<file path="src/rtl/bpf_pkg.sv">
`default_nettype none
//==============================================================================
// Module : bpf_pkg
// Desc   : Shared widths, scratch geometry and source-select encodings.
// Rev    : 1.0  initial release
//==============================================================================
package bpf_pkg;

    localparam int C_DATA_W    = 32;
    localparam int C_SCR_DEPTH = 16;
    localparam int C_SCR_AW    = 4;

    typedef enum logic [2:0] {
        A_SEL_IMM   = 3'b000,
        A_SEL_PKT   = 3'b001,
        A_SEL_LEN   = 3'b010,
        A_SEL_SCR   = 3'b011,
        A_SEL_ALU   = 3'b100,
        A_SEL_X     = 3'b101,
        A_SEL_HOLD0 = 3'b110,
        A_SEL_HOLD1 = 3'b111
    } a_sel_e;

    typedef enum logic [2:0] {
        X_SEL_IMM   = 3'b000,
        X_SEL_PKT   = 3'b001,
        X_SEL_LEN   = 3'b010,
        X_SEL_SCR   = 3'b011,
        X_SEL_A     = 3'b100,
        X_SEL_MSH   = 3'b101,
        X_SEL_HOLD0 = 3'b110,
        X_SEL_HOLD1 = 3'b111
    } x_sel_e;

    // IP header length: low nibble of the packet byte scaled to bytes (x4)
    function automatic logic [C_DATA_W-1:0] msh(input logic [3:0] nib);
        return {{(C_DATA_W-6){1'b0}}, nib, 2'b00};
    endfunction

endpackage
`default_nettype wire

</file>
<file path="src/rtl/stage3_if.sv">
`default_nettype none
//==============================================================================
// Module : stage3_if
// Desc   : Instruction-control and register-file bundle for the writeback stage.
// Rev    : 1.0  initial release
//==============================================================================
interface stage3_if;
    import bpf_pkg::*;

    logic [2:0]          A_sel;
    logic                A_en;
    logic [2:0]          X_sel;
    logic                X_en;
    logic                valid;
    logic [C_DATA_W-1:0] imm;
    logic [C_DATA_W-1:0] alu_result;
    logic [C_DATA_W-1:0] packet_data;
    logic [C_DATA_W-1:0] packet_len;
    logic [C_SCR_AW-1:0] scratch_addr;
    logic                scratch_wr;
    logic                scratch_src;
    logic [C_DATA_W-1:0] A;
    logic [C_DATA_W-1:0] X;
    logic [C_DATA_W-1:0] scratch_rd_data;
    logic [C_DATA_W-1:0] retired;

    modport master (
        output A_sel, A_en, X_sel, X_en, valid, imm, alu_result,
               packet_data, packet_len, scratch_addr, scratch_wr, scratch_src,
        input  A, X, scratch_rd_data, retired
    );

    modport slave (
        input  A_sel, A_en, X_sel, X_en, valid, imm, alu_result,
               packet_data, packet_len, scratch_addr, scratch_wr, scratch_src,
        output A, X, scratch_rd_data, retired
    );

endinterface
`default_nettype wire

</file>
<file path="src/rtl/bpf_scratch_mem.sv">
`default_nettype none
//==============================================================================
// Module : bpf_scratch_mem
// Desc   : 16x32 scratch memory, async reset, async read, one sync write port.
// Rev    : 1.0  initial release
//==============================================================================
module bpf_scratch_mem
    import bpf_pkg::*;
(
    input  wire logic                clk,
    input  wire logic                rst,
    input  wire logic [C_SCR_AW-1:0] i_rd_addr,
    input  wire logic                i_wr_en,
    input  wire logic [C_SCR_AW-1:0] i_wr_addr,
    input  wire logic [C_DATA_W-1:0] i_wr_data,
    output logic      [C_DATA_W-1:0] o_rd_data
);

    logic [C_DATA_W-1:0] r_mem [C_SCR_DEPTH];

    always_ff @(posedge clk or negedge rst) begin
        if (!rst) begin
            for (int i = 0; i < C_SCR_DEPTH; i++) begin
                r_mem[i] <= '0;
            end
        end else if (i_wr_en) begin
            r_mem[i_wr_addr] <= i_wr_data;
        end
    end

    // Read is purely combinational, so a same-cycle write is seen only after the edge
    assign o_rd_data = r_mem[i_rd_addr];

endmodule
`default_nettype wire

</file>
<file path="src/rtl/stage3.sv">
`default_nettype none
//==============================================================================
// Module : stage3
// Desc   : Writeback stage: A/X register loads, scratch stores, retire counter.
// Rev    : 1.0  initial release
//==============================================================================
module stage3
    import bpf_pkg::*;
(
    input  wire logic clk,
    input  wire logic rst,
    stage3_if.slave   bus
);

    logic [C_DATA_W-1:0] r_a;
    logic [C_DATA_W-1:0] r_x;
    logic [C_DATA_W-1:0] r_retired;
    logic [C_DATA_W-1:0] w_a_next;
    logic [C_DATA_W-1:0] w_x_next;
    logic [C_DATA_W-1:0] w_scr_rd;
    logic [C_DATA_W-1:0] w_scr_wdata;
    logic                w_ld_a;
    logic                w_ld_x;
    logic                w_scr_we;

    assign w_ld_a      = bus.A_en & bus.valid;
    assign w_ld_x      = bus.X_en & bus.valid;
    assign w_scr_we    = bus.scratch_wr & bus.valid;
    assign w_scr_wdata = bus.scratch_src ? r_x : r_a;

    bpf_scratch_mem u_scratch (
        .clk       (clk),
        .rst       (rst),
        .i_rd_addr (bus.scratch_addr),
        .i_wr_en   (w_scr_we),
        .i_wr_addr (bus.scratch_addr),
        .i_wr_data (w_scr_wdata),
        .o_rd_data (w_scr_rd)
    );

    // Both muxes see only pre-edge register values, which makes A<->X a clean swap
    always_comb begin
        w_a_next = r_a;
        case (bus.A_sel)
            A_SEL_IMM: w_a_next = bus.imm;
            A_SEL_PKT: w_a_next = bus.packet_data;
            A_SEL_LEN: w_a_next = bus.packet_len;
            A_SEL_SCR: w_a_next = w_scr_rd;
            A_SEL_ALU: w_a_next = bus.alu_result;
            A_SEL_X:   w_a_next = r_x;
            default:   w_a_next = r_a;
        endcase
    end

    always_comb begin
        w_x_next = r_x;
        case (bus.X_sel)
            X_SEL_IMM: w_x_next = bus.imm;
            X_SEL_PKT: w_x_next = bus.packet_data;
            X_SEL_LEN: w_x_next = bus.packet_len;
            X_SEL_SCR: w_x_next = w_scr_rd;
            X_SEL_A:   w_x_next = r_a;
            X_SEL_MSH: w_x_next = msh(bus.packet_data[3:0]);
            default:   w_x_next = r_x;
        endcase
    end

    always_ff @(posedge clk or negedge rst) begin
        if (!rst) begin
            r_a       <= '0;
            r_x       <= '0;
            r_retired <= '0;
        end else begin
            if (w_ld_a) begin
                r_a <= w_a_next;
            end
            if (w_ld_x) begin
                r_x <= w_x_next;
            end
            if (bus.valid && (r_retired != {C_DATA_W{1'b1}})) begin
                r_retired <= r_retired + {{(C_DATA_W-1){1'b0}}, 1'b1};
            end
        end
    end

    assign bus.A               = r_a;
    assign bus.X               = r_x;
    assign bus.retired         = r_retired;
    assign bus.scratch_rd_data = w_scr_rd;

endmodule
`default_nettype wire
</file>
<file path="src/flat_wrapper.sv">
// flat-port wrapper written by rule: the top's interface ports become plain ports
module stage3_flat import bpf_pkg::*;
  (clk, rst, bus_A_sel, bus_A_en, bus_X_sel, bus_X_en, bus_valid, bus_imm, bus_alu_result, bus_packet_data, bus_packet_len, bus_scratch_addr, bus_scratch_wr, bus_scratch_src, bus_A, bus_X, bus_scratch_rd_data, bus_retired);
  stage3_if bus_i ();
  input  wire logic clk;
  input  wire logic rst;
  input wire logic [$bits(bus_i.A_sel)-1:0] bus_A_sel;
  input wire logic [$bits(bus_i.A_en)-1:0] bus_A_en;
  input wire logic [$bits(bus_i.X_sel)-1:0] bus_X_sel;
  input wire logic [$bits(bus_i.X_en)-1:0] bus_X_en;
  input wire logic [$bits(bus_i.valid)-1:0] bus_valid;
  input wire logic [$bits(bus_i.imm)-1:0] bus_imm;
  input wire logic [$bits(bus_i.alu_result)-1:0] bus_alu_result;
  input wire logic [$bits(bus_i.packet_data)-1:0] bus_packet_data;
  input wire logic [$bits(bus_i.packet_len)-1:0] bus_packet_len;
  input wire logic [$bits(bus_i.scratch_addr)-1:0] bus_scratch_addr;
  input wire logic [$bits(bus_i.scratch_wr)-1:0] bus_scratch_wr;
  input wire logic [$bits(bus_i.scratch_src)-1:0] bus_scratch_src;
  output wire logic [$bits(bus_i.A)-1:0] bus_A;
  output wire logic [$bits(bus_i.X)-1:0] bus_X;
  output wire logic [$bits(bus_i.scratch_rd_data)-1:0] bus_scratch_rd_data;
  output wire logic [$bits(bus_i.retired)-1:0] bus_retired;
  assign bus_i.A_sel = bus_A_sel;
  assign bus_i.A_en = bus_A_en;
  assign bus_i.X_sel = bus_X_sel;
  assign bus_i.X_en = bus_X_en;
  assign bus_i.valid = bus_valid;
  assign bus_i.imm = bus_imm;
  assign bus_i.alu_result = bus_alu_result;
  assign bus_i.packet_data = bus_packet_data;
  assign bus_i.packet_len = bus_packet_len;
  assign bus_i.scratch_addr = bus_scratch_addr;
  assign bus_i.scratch_wr = bus_scratch_wr;
  assign bus_i.scratch_src = bus_scratch_src;
  assign bus_A = bus_i.A;
  assign bus_X = bus_i.X;
  assign bus_scratch_rd_data = bus_i.scratch_rd_data;
  assign bus_retired = bus_i.retired;
  stage3 u_core (.clk(clk), .rst(rst), .bus(bus_i));
endmodule
</file>
<file path="config.mk">
export PLATFORM = asap7
export DESIGN_NAME = stage3_flat
export DESIGN_NICKNAME = d
export VERILOG_FILES = /design/src/rtl/bpf_pkg.sv /design/src/rtl/stage3_if.sv /design/src/rtl/bpf_scratch_mem.sv /design/src/rtl/stage3.sv /design/src/flat_wrapper.sv
export SDC_FILE = /design/constraint.sdc
export NUM_CORES = 1
export LEC_CHECK = 0
export BUFFER_PORTS_ARGS = -buffer_cell BUFx2_ASAP7_75t_R
export CORE_ASPECT_RATIO = 0.6
export CORE_UTILIZATION = 35
export CORNER = TC
export CTS_CLUSTER_DIAMETER = 25
export DETAILED_ROUTE_END_ITERATION = 10
export GPL_ROUTABILITY_DRIVEN = 1
export SLEW_MARGIN = 10
export SYNTH_ARGS = -nofsm -noshare
export SYNTH_HDL_FRONTEND = slang
export SYNTH_SLANG_ARGS = --single-unit
</file>
<file path="constraint.sdc">
# times in ps, capacitances in fF
create_clock -name clk -period 810 [get_ports clk]
set_clock_uncertainty 15 [all_clocks]
set_input_delay 81 -clock clk [delete_from_list [all_inputs] [get_ports clk]]
set_output_delay 81 -clock clk [all_outputs]
set_load 5 [all_outputs]
</file>
* Word level (Yosys, flattened, before mapping) *
Index checks and enable logic that the tools add are counted.

word-level totals
  register bits after elaboration = 608
  bits in latches = 0
  bits in writable memories = 0
  ROM bits = 0
  input port bits = 145
  output and inout port bits = 128
  memories kept = 0

operators by class
  $add $sub $neg = 1
  multipliers = 0
  divide/modulo/power cells = 0
  $lt $le $gt $ge = 2
  eq/ne operators = 11
  shift operators = 0
  muxes and demuxes = 9
  bitwise operators = 4
  reductions and logical operators = 8

operator list
  operator               number
  $bwmux 512             1
  $pmux 32 s6            2
  $bmux 32 s4            1
  $demux 32 s4           1
  $mux 32                4
  $add 32x1->32 const B  1
  $ne 32x32->1 const B   1
  $eq 3x2->1 const B     4
  $eq 3x3->1 const B     4
  $reduce_bool 6->1      2
  $eq 3x1->1 const B     2
  $logic_not 3->1        2
  $ge 5x5->1 const B     1
  $lt 5x1->1 const B     1
  $not 4->5              1
  $reduce_and 2->1       2
  $and 1x1->1            3
  $logic_and 1x1->1      2

* Logic depth before layout (Yosys ltp) *
Gate-level depths: netlist (run 1).

  word-level depth = 6
  depth in mapped cells = 9

* Modules after synthesis *
From an unflattened synthesis (run 1), not the netlist that was laid out.

unflattened totals
  cell total of the unflattened synthesis = 3434
  area, all modules = 493.227 um^2

by module, submodules not included
  module           instances  cells an instance  area each (um^2)  sequential area each (um^2)
  bpf_scratch_mem  1          2674               389.782           194.089
  stage3           1          760                103.445           36.392

* Worst setup path after synthesis (run 1) *
Ideal clock, no wire load.

  path type = input -> output
  from = input bus_scratch_addr[1]
  to = output bus_scratch_rd_data[12]
  data arrival time = 281.0 ps
  setup slack = 433.0 ps
  stages = 8
  buffers on the path = 4
  cell sequence = BUFx3 > BUFx3 > BUFx2 > NAND2x1 > OA211x2 > OR3x1 > AND4x1 > BUFx2

on the way
  word-level cells in the longest chain between the ends = 4

RTL lines
  item                                         RTL line               source
  start, declared                              flat_wrapper.sv:16     input wire logic [$bits(bus_i.scratch_addr)-1:0] bus_scratch_addr;
  $not 4->5 (not written as such)              bpf_scratch_mem.sv:32  assign o_rd_data = r_mem[i_rd_addr];
  $bmux 32 s4                                  bpf_scratch_mem.sv:32
  $mux 32 (not written as such) (2 in series)  bpf_scratch_mem.sv:32
  end, declared                                flat_wrapper.sv:21     output wire logic [$bits(bus_i.scratch_rd_data)-1:0] bus_scratch_rd_data;

No other way between the ends. The select of a mux whose other input is x is not followed.

* Worst setup path in the final report (run 1) *
  from = input bus_scratch_addr[0]
  to = output bus_scratch_rd_data[19]

The elaborated chain is that of the path after synthesis.

==> impl_metrics.csv, run 1 <==
group,metric,value,unit
power_and_ir_drop,power_leakage,352,nW
clock_network,cts_made_buffers,29,
logic_synthesis,syn_avg_cell_area,0.136,um2
floorplanning,rows,109,
worst_setup_path,arrival,526,ps
timing,setup_viol,0,
detailed_routing,routed_via_density,8.11,
worst_setup_path,crit_type,"input pin to primary output",
detailed_routing,drt-total-wl,13.6,mm
clock_network,tritoncts,"built",
final_layout,syn_to_final_growth,9.60,%
clock_network,clockBufferDepth,3,
min_path,hp-class,"input pin to register",
logic_synthesis,synth.ff_latch_count,608,
clock_network,cts_root_buffer,"BUFx16f",
power_and_ir_drop,cellPowerDensity,5260,nW/um2
global_route,grt_pass1_vias,31947,
final_layout,fin_util,0.387,
floorplanning,core_area,1450,um2
worst_setup_path,cp-end-kind,"primary output",
clock_network,post_cts_resized,0,
floorplanning,die_h,31.6,um
logic_synthesis,synth_warnings,1,
global_route,grt_max_degree,148,
final_layout,regArea,230,um2
clock_network,clock_sinks,608,
detailed_routing,dr.pass1.iters,4,
placement,place_hpwl,8.82,mm
floorplanning,io-pin-count,273,
floorplanning,die_width,51.4,um
floorplanning,initial_core_util,0.353,
final_layout,multi_input_area,234,um2
clock_network,h-tree-depth,1,
logic_synthesis,netlist_instances,3768,
detailed_routing,drt_iter0_drc,1111,
clock_network,clk_pin_slew,22,ps
detailed_routing,avgRoutedWirePerCell,2.91,um
timing,max_freq,1610,MHz
outcome,status,"finished clean",
placement,place_congestion,0.586,
placement,dpl_cell_area,545,um2
floorplanning,die-area,1620,um2
worst_setup_path,start_kind,"input pin",
final_layout,num_antenna_cells,0,
logic_synthesis,synth_seq_area_share,0.450,
run,maxCapViolations,0,
final_layout,n_fill_cell,6929,
clock_network,clk_latency,92,ps
global_route,grt_overflow,0,
logic_synthesis,synth.distinct_cells,37,
global_route,grtUsageTotal,0.0968,
power_and_ir_drop,ir_worst_vdd,0.00259,V
timing,fin_tns_setup,0,ps
final_layout,nets,4529,
detailed_routing,drc,0,
worst_setup_path,critPathRequiredTime,714,ps
final_layout,fin_area,561,um2
detailed_routing,drtAntennaViolNets,0,
worst_setup_path,cp_max_fo,85,
detailed_routing,num_vias,37918,
final_layout,post_route_cells_drive_above_1_share,0.223,
timing,slew_violations,0,
timing,finalCriticalPeriod,622,ps
timing,timing.final.crit_share,0.768,
timing,final_hold_viol_count,0,
global_route,grt_pass1_wl,19.8,mm
logic_synthesis,synth_area,512,um2
timing,slew_headroom,0.141,
placement,io_buffer_count,272,
timing,rsz0062_at_grt,"no",
timing,tightest_slew,275,ps
sequential cells by signal (all words and copies together) (netlist names):
signal and cells:
u_core.bus.retired 32, u_core.u_scratch.r_mem 512, u_core.bus.X 32, u_core.bus.A 32
Yosys cell counts:
cell type | instances | share of area
AOI21x1 | 8 | 0.0018
BUFx2 | 267 | 0.038
AO221x1 | 28 | 0.0080
DFFASRHQNx1 | 608 | 0.45
OA211x2 | 290 | 0.066
AND4x2 | 1 | 0.00023
NOR2x1 | 557 | 0.095
BUFx3 | 83 | 0.014
NOR3x1 | 1 | 0.00031
BUFx4f | 12 | 0.0027
OR5x1 | 1 | 0.00023
AND5x1 | 3 | 0.00068
AO21x1 | 556 | 0.095
OA22x2 | 10 | 0.0028
TIEHIx1 | 1 | 0.000085
AO32x1 | 36 | 0.0082
INVx1 | 425 | 0.036
AOI211x1 | 2 | 0.00068
XNOR2x1 | 8 | 0.0027
BUFx6f | 2 | 0.00057
NAND3x2 | 1 | 0.00057
OR2x2 | 31 | 0.0053
AO211x2 | 36 | 0.016
NAND3x1 | 2 | 0.00063
OR3x1 | 141 | 0.024
NAND2x1 | 318 | 0.054
AND3x1 | 21 | 0.0036
NAND2x2 | 1 | 0.00028
OAI21x1 | 2 | 0.00046
AO22x1 | 28 | 0.0072
OA31x2 | 19 | 0.0081
AND2x2 | 14 | 0.0024
XNOR2x2 | 14 | 0.0044
AND4x1 | 60 | 0.012
OR4x1 | 10 | 0.0020
OA21x2 | 170 | 0.034
BUFx12f | 1 | 0.00051
where the power goes:
part / internal, mW / switching (mW) / leakage (nW) / total [mW]
Sequential: 1.12 / 0.196 / 111 / 1.32
Combinational: 0.460 / 0.474 / 218 / 0.934
Clock: 0.378 / 0.319 / 23.1 / 0.697
Total: 1.96 / 0.989 / 352 / 2.95
cell usage in the layout, fill, tap and decap left out, types with 31 or more instances in the layout:
cell type / n
TIEHIx1: 608
AO211x2: 36
INVx1: 423
AO32x1: 36
AO21x1: 556
AND4x1: 60
DFFASRHQNx1: 608
NAND2x1: 318
OR3x1: 141
BUFx3: 45
OR2x2: 31
NOR2x1: 557
OA211x2: 290
BUFx2: 274
OA21x2: 170
stage by stage:
| step | total power, mW | std cells | hold WS (ps) | worst slack, ps |
|---|---|---|---|---|
| finish | 2.95 | 4678 | 15.2 | 188 |
| global route | 3.04 | 4678 | 8.55 | 175 |
| CTS | 2.95 | 4676 | 3.97 | 213 |
| detailed placement | 2.26 | 4622 | 45.5 | 216 |
| global placement | 2.26 | 4622 | 44.8 | 218 |
| floorplan | 2.10 | 4375 | 41.4 | 433 |
layout make-up:
type                       instances  area share
inverter                         425      0.0332
clock buffer                      36      0.0237
sequential                       608       0.411
tap                              273      0.0142
tie                              608      0.0474
multi-input combinational       2369       0.417
timing repair buffer             343      0.0509
clock inverter                    16     0.00252
logic make-up (layout without fill, tap and decap cells):
family          after synthesis  count (layout)  share of synthesized area
flops                       608             608                      0.450
other cells                   1             608                  0.0000854
buf+inv                     790             820                     0.0923
xor+xnor                     22              22                    0.00712
simple gates               1162            1162                      0.202
compound gates             1185            1185                      0.249
what timing repair did:
action,4_1_cts,5_1_grt
setup buffers,0,0
endpoints found under the hold margin,57,0
hold buffers,2,0
final timing paths:
check	start	end	slack, ps	cells after the start
max	bus_scratch_addr[0]	bus_scratch_rd_data[19]	188	7
min	bus_imm[2]	u_core.bus.X[2]	15	4
max reg2reg	u_core.bus.retired[20]	u_core.bus.retired[10]	381	5
min reg2reg	u_core.bus.retired[31]	u_core.bus.retired[31]	47	1
max in group asynchronous	rst	u_core.u_scratch.r_mem[278]	515	4
min in group asynchronous	rst	u_core.bus.X[1]	18	2
routing by layer:
metal | part of all wire | global-route usage | routed length [um] | vias up
M7 | 0 | 0 | 0 | -
M1 | - | - | - | 13165
M5 | 0.032 | 0.0161 | 440 | 4
M2 | 0.40 | 0.254 | 5450 | 21565
M4 | 0.13 | 0.0299 | 1730 | 386
M6 | 0.00022 | 0 | 3 | 0
M3 | 0.44 | 0.177 | 5990 | 2798
worst max-delay path, cell delays in order:
cell and delay [ps]:
BUFx3 53, INVx3 88, BUFx6f 57, OA211x2 79, OR3x1 31, AND4x1 29
BUFx2 36
Note: power is estimated with default switching activity, not from simulation.
==> inputs of run 2 (changes only) <==
- clock period: 810 -> 580 ps (I/O delays scaled with it)
==> run 2 against run 1 <==
Die area stayed put. Utilization is 0.31 points higher. Cell area is 0.79% higher. Power is 41% higher. Critical endpoint is now bus_scratch_rd_data[10].
==> impl_metrics.csv, run 2 (synthesized netlist as in run 1, its figures left out) <==
group,metric,value,unit
worst_setup_path,cp_top_family,"buffers and inverters",
worst_setup_path,r2r-end,"u_core.bus.retired[10]",
floorplanning,die_h,31.6,um
placement,place_hpwl,8.75,mm
power_and_ir_drop,ir_worst_vdd,0.00359,V
timing,rsz0062_at_grt,"no",
global_route,grt_max_degree,131,
detailed_routing,dr.pass1.iters,5,
global_route,grt_overflow,0,
clock_network,clock_sinks,608,
worst_setup_path,worstPathCellList,"BUFx8, BUFx6f, NAND2x1, OA211x2, OR3x1, AND4x1, BUFx2",
timing,fin_tns_setup,0,ps
timing,timing.final.crit_share,0.780,
final_layout,regArea,230,um2
timing,tightest_slew,246,ps
worst_setup_path,crit_cells,7,
floorplanning,initial_core_util,0.353,
final_layout,regMostFlops,"u_core.u_scratch.r_mem",
final_layout,post_route_cells_drive_above_1_share,0.233,
floorplanning,die-area,1620,um2
final_layout,num_antenna_cells,0,
worst_setup_path,critPathMaxStageDelay,48,ps
final_layout,syn_to_final_growth,10.5,%
worst_setup_path,cp-end-kind,"primary output",
run,maxCapViolations,0,
final_layout,layout_common_cells,"608 x DFFASRHQNx1, 608 x TIEHIx1, 557 x NOR2x1",
timing,finalCriticalPeriod,453,ps
final_layout,n_fill_cell,6996,
min_path,hold_depth,4,
worst_setup_path,arrival,380,ps
floorplanning,core_area,1450,um2
clock_network,h-tree-depth,1,
min_path,min_to,"u_core.bus.A[18]",
detailed_routing,drtAntennaViolNets,0,
floorplanning,rows,109,
worst_setup_path,start_kind,"input pin",
clock_network,tritoncts,"built",
timing,final_hold_viol_count,0,
clock_network,cts_made_buffers,29,
detailed_routing,drt_iter0_drc,1237,
worst_setup_path,worstRegToRegCells,5,
final_layout,largest_reg_flops,512,
worst_setup_path,cp_max_fo,66,
power_and_ir_drop,power_leakage,357,nW
clock_network,clockBufferDepth,3,
worst_setup_path,r2r_slack,156,ps
worst_setup_path,rr_startpoint,"u_core.bus.retired[4]",
timing,slew_headroom,0.231,
min_path,holdCritStartpoint,"bus_packet_len[18]",
detailed_routing,routed_via_density,8.08,
timing,max_freq,2210,MHz
clock_network,clk_pin_slew,26,ps
detailed_routing,num_vias,38244,
placement,place_congestion,0.598,
power_and_ir_drop,cellPowerDensity,7330,nW/um2
clock_network,cts_setup_buffers,0,
placement,dp_slack,154,ps
placement,io_buffer_count,272,
floorplanning,die_width,51.4,um
clock_network,cts_root_buffer,"BUFx16f",
final_layout,nets,4580,
timing,layout_setup_ws,127,ps
detailed_routing,drt-total-wl,13.7,mm
worst_setup_path,critPathRequiredTime,507,ps
detailed_routing,avgRoutedWirePerCell,2.91,um
timing,slew_violations,0,
global_route,grt_pass1_wl,19.9,mm
worst_setup_path,crit_type,"input pin to primary output",
outcome,status,"finished clean",
min_path,hp-class,"input pin to register",
clock_network,clk_latency,97,ps
floorplanning,io-pin-count,273,
timing,setup_viol,0,
detailed_routing,drc,0,
final_layout,multi_input_area,234,um2
worst_setup_path,critPathSlowestCell,"AND4x1",
global_route,grt_pass1_vias,32283,
global_route,grtUsageTotal,0.0976,
worst_setup_path,path_buf_inv,3,
## run 2: cell type report
cell class	instances	area share
sequential	608	0.407
clock buffer	40	0.0247
inverter	425	0.0329
timing repair buffer	394	0.0573
multi-input combinational	2369	0.414
tap	273	0.0141
clock inverter	14	0.00240
tie	608	0.0470
## run 2: power by group
part	internal, mW	switching (mW)	leakage [nW]
Sequential	1.57	0.272	111
Combinational	0.645	0.662	223
Clock	0.550	0.450	24.0
## run 2: metrics by stage
step	area [um2]	total power, mW	instances	hold slack [ps]	util
final	566	4.15	4731	5.80	0.390
after global routing	566	4.27	4731	0.148	0.390
after CTS	565	4.15	4728	0.0707	0.390
after detailed placement	547	3.16	4637	46.6	0.377
after global placement	547	3.15	4637	44.1	0.377
after floorplan	539	2.94	4375	21.8	-
## run 2: tightest hold or removal path: stages
cell	delay, ps
BUFx2	16
AO22x1	18
OA21x2	23
AO211x2	19
## run 2: worst max path at each step
stage	start	to	slack, ps
after floorplan	u_core.bus.retired[20]	u_core.bus.retired[27]	243
after global placement	bus_scratch_addr[0]	u_core.u_scratch.r_mem[233]	157
after detailed placement	bus_scratch_addr[0]	u_core.u_scratch.r_mem[233]	154
after CTS	bus_scratch_addr[0]	bus_scratch_rd_data[27]	155
after global routing	bus_scratch_addr[1]	bus_scratch_rd_data[22]	121
final	bus_scratch_addr[1]	bus_scratch_rd_data[10]	127
## run 2: routing by layer
metal | track usage | vias up | routed length, um
M7 | 0 | - | 0
M6 | 0 | 0 | 3
M5 | 0.0140 | 2 | 407
M4 | 0.0278 | 381 | 1760
M3 | 0.181 | 2849 | 6060
M2 | 0.258 | 21744 | 5510
M1 | - | 13268 | -
## run 2: what timing repair did
action                                  4_1_cts  5_1_grt
hold buffers                                 37        3
endpoints found under the setup margin        0        0
hold endpoints to repair                    111        3
==> inputs of run 3 (changes only) <==
- ABC_AREA: not set -> 1
- clock period: 580 -> 450 ps (I/O delays scaled with it)
==> run 3 against run 2 <==
Synthesized cell count is 4.2% higher. Cell area is 11% higher. Global-route usage is 0.37 points higher. Power is 30% higher. Hold slack worse by 1.7 ps. Largest cell class unchanged. Flip-flop and latch count stayed put. Critical endpoint is now bus_scratch_rd_data[25].
==> impl_metrics.csv, run 3 <==
group,metric,value,unit
final_layout,fin_util,0.410,
timing,layout_setup_ws,29.6,ps
timing,slew_headroom,0.108,
power_and_ir_drop,cellPowerDensity,8600,nW/um2
min_path,hp-class,"input pin to async pin",
detailed_routing,avgRoutedWirePerCell,2.76,um
timing,slew_violations,0,
logic_synthesis,synth.ff_latch_count,608,
global_route,grt_pass1_wl,21.4,mm
detailed_routing,m2Wirelength,6.10,mm
power_and_ir_drop,combPwrFrac,0.318,
final_layout,post_route_cells_drive_above_1_share,0.209,
global_route,grt_overflow,0,
logic_synthesis,async_flop_share,1.00,
placement,place_hpwl,9.81,mm
timing,tightest_slew,285,ps
logic_synthesis,synth_most_common_cell,"NOR2x1",
power_and_ir_drop,p_int,3.50,mW
clock_network,clk_pin_slew,17,ps
logic_synthesis,synth_commonest_cells,"666 x NOR2x1, 608 x DFFASRHQNx1, 521 x NAND2x1",
final_layout,layout_common_cells,"666 x NOR2x1, 608 x DFFASRHQNx1, 608 x TIEHIx1",
detailed_routing,drt-total-wl,14.7,mm
detailed_routing,wl_m4,1.83,mm
final_layout,layout_commonest_cell,"NOR2x1",
worst_setup_path,cp_max_fo,34,
placement,place_congestion,0.583,
final_layout,largest_reg_flops,512,
timing,max_freq,2380,MHz
global_route,grt_pass1_vias,34693,
placement,io_buffer_count,272,
logic_synthesis,synth_warnings,1,
detailed_routing,dr.pass1.iters,4,
logic_synthesis,synth_seq_area_share,0.428,
logic_synthesis,synthTopCellsByArea,"DFFASRHQNx1 43%, NOR2x1 11%, NAND2x1 8.5%",
floorplanning,core_area,1530,um2
final_layout,stdcell_count,5326,
timing,setup_viol,0,
timing,timing.final.crit_share,0.934,
timing,final_hold_viol_count,0,
clock_network,clock_sinks,608,
logic_synthesis,yosys.area.top_type,"DFFASRHQNx1",
detailed_routing,num_vias,40570,
timing,rsz0062_at_grt,"no",
power_and_ir_drop,power_leakage,414,nW
global_route,grt_max_degree,104,
worst_setup_path,arrival,360,ps
logic_synthesis,synth_top_area_share,0.428,
power_and_ir_drop,clkPwrFrac,0.279,
worst_setup_path,r2r_slack,59,ps
detailed_routing,drtAntennaViolNets,0,
run,maxCapViolations,0,
clock_network,h-tree-depth,2,
worst_setup_path,worstPathCellList,"BUFx4, BUFx10, NOR2x1, BUFx6f, AOI21x1, NAND3x1, NAND2x1, NOR2x1, BUFx2",
power_and_ir_drop,netSwitchingPower,1.89,mW
logic_synthesis,synth_area,539,um2
floorplanning,die-area,1710,um2
worst_setup_path,critPathSlowestCell,"BUFx6f",
logic_synthesis,synth.distinct_cells,29,
power_and_ir_drop,ir_worst_vdd,0.00397,V
logic_synthesis,syn_avg_cell_area,0.137,um2
final_layout,nets,5111,
power_and_ir_drop,switching_share,0.350,
final_layout,num_antenna_cells,0,
logic_synthesis,netlist_instances,3928,
clock_network,post_cts_resized,0,
timing,finalCriticalPeriod,420,ps
clock_network,cts_setup_buffers,0,
clock_network,holdBufCountCts,294,
floorplanning,initial_core_util,0.352,
final_layout,syn_to_final_growth,16.2,%
clock_network,clk_latency,94,ps
power_and_ir_drop,p_seq_frac,0.403,
worst_setup_path,start_kind,"input pin",
worst_setup_path,cp-end-kind,"primary output",
final_layout,regMostFlops,"u_core.u_scratch.r_mem",
global_route,grtUsageTotal,0.101,
clock_network,clockBufferDepth,3,
floorplanning,io-pin-count,273,
detailed_routing,routed_via_density,7.62,
placement,placed_cells,4973,
floorplanning,die_width,52.7,um
clock_network,cts_root_buffer,"BUFx16f",
placement,dp_slack,45.2,ps
detailed_routing,drt_iter0_drc,831,
worst_setup_path,critPathRequiredTime,390,ps
logic_synthesis,synthFlopType,"DFFASRHQNx1",
outcome,status,"finished clean",
clock_network,tritoncts,"built",
clock_network,cts_made_buffers,35,
worst_setup_path,crit_type,"input pin to primary output",
timing,fin_tns_setup,0,ps
detailed_routing,m3WireLength,6.36,mm
floorplanning,rows,112,
floorplanning,die_h,32.4,um
worst_setup_path,cpMostUsedCell,"NOR2x1",
detailed_routing,drc,0,
worst_setup_path,critPathMaxStageDelay,38,ps
run 3: worst max-delay path: cells and delay by family:
kind,cells,cell delay [ps]
compound gates,1,24
buf+inv,4,143
simple gates,4,97
run 3: kinds of logic after synthesis:
group,count (synthesis),synth area share
compound gates,1078,0.211
buf+inv,704,0.0784
flops,608,0.428
other cells,1,0.0000811
xor+xnor,18,0.00536
simple gates,1519,0.277
run 3: power by group through the flow:
stage | combinational [mW] | sequential, mW | clock [mW]
6_report | 1.72 | 2.17 | 1.50
5_1_grt | 1.80 | 2.19 | 1.56
4_1_cts | 1.71 | 2.17 | 1.51
3_5_place_dp | 1.64 | 2.20 | 0
3_3_place_gp | 1.63 | 2.20 | 0
2_1_floorplan | 1.37 | 2.17 | 0
run 3: layer usage:
metal,part of all wire,global-route usage,up-vias
M2,0.41,0.277,23194
M4,0.12,0.0236,356
M1,-,-,14050
M3,0.43,0.181,2942
M5,0.026,0.0165,26
M6,0.0022,0.00222,2
M7,0,0,-
run 3: per-stage QoR:
stage	cell area (um2)	power (mW)	hold WS (ps)
floorplan	566	3.54	8.84
global placement	586	3.83	36.2
detailed placement	586	3.84	35.6
CTS	627	5.40	0.0131
global route	627	5.55	7.73
finish	627	5.39	4.11
run 3: worst paths after layout:
check                                         endpoint  cells after the start                   start
setup reg to reg                u_core.bus.retired[26]                     10  u_core.bus.retired[14]
hold / removal             u_core.u_scratch.r_mem[137]                      4                     rst
setup / recovery               bus_scratch_rd_data[25]                      9     bus_scratch_addr[1]
min in group clk                u_core.bus.retired[22]                      4               bus_valid
hold reg to reg                  u_core.bus.retired[7]                      1   u_core.bus.retired[7]
max in group asynchronous  u_core.u_scratch.r_mem[227]                      4                     rst
run 3: final cells by class:
type | instances | area [um2]
inverter | 408 | 18.1
timing repair buffer | 690 | 55.9
sequential | 608 | 230
fill | 7519 | 903
multi-input combinational | 2615 | 266
tie | 608 | 26.6
clock inverter | 6 | 1.55
clock buffer | 53 | 17.8
tap | 338 | 9.86
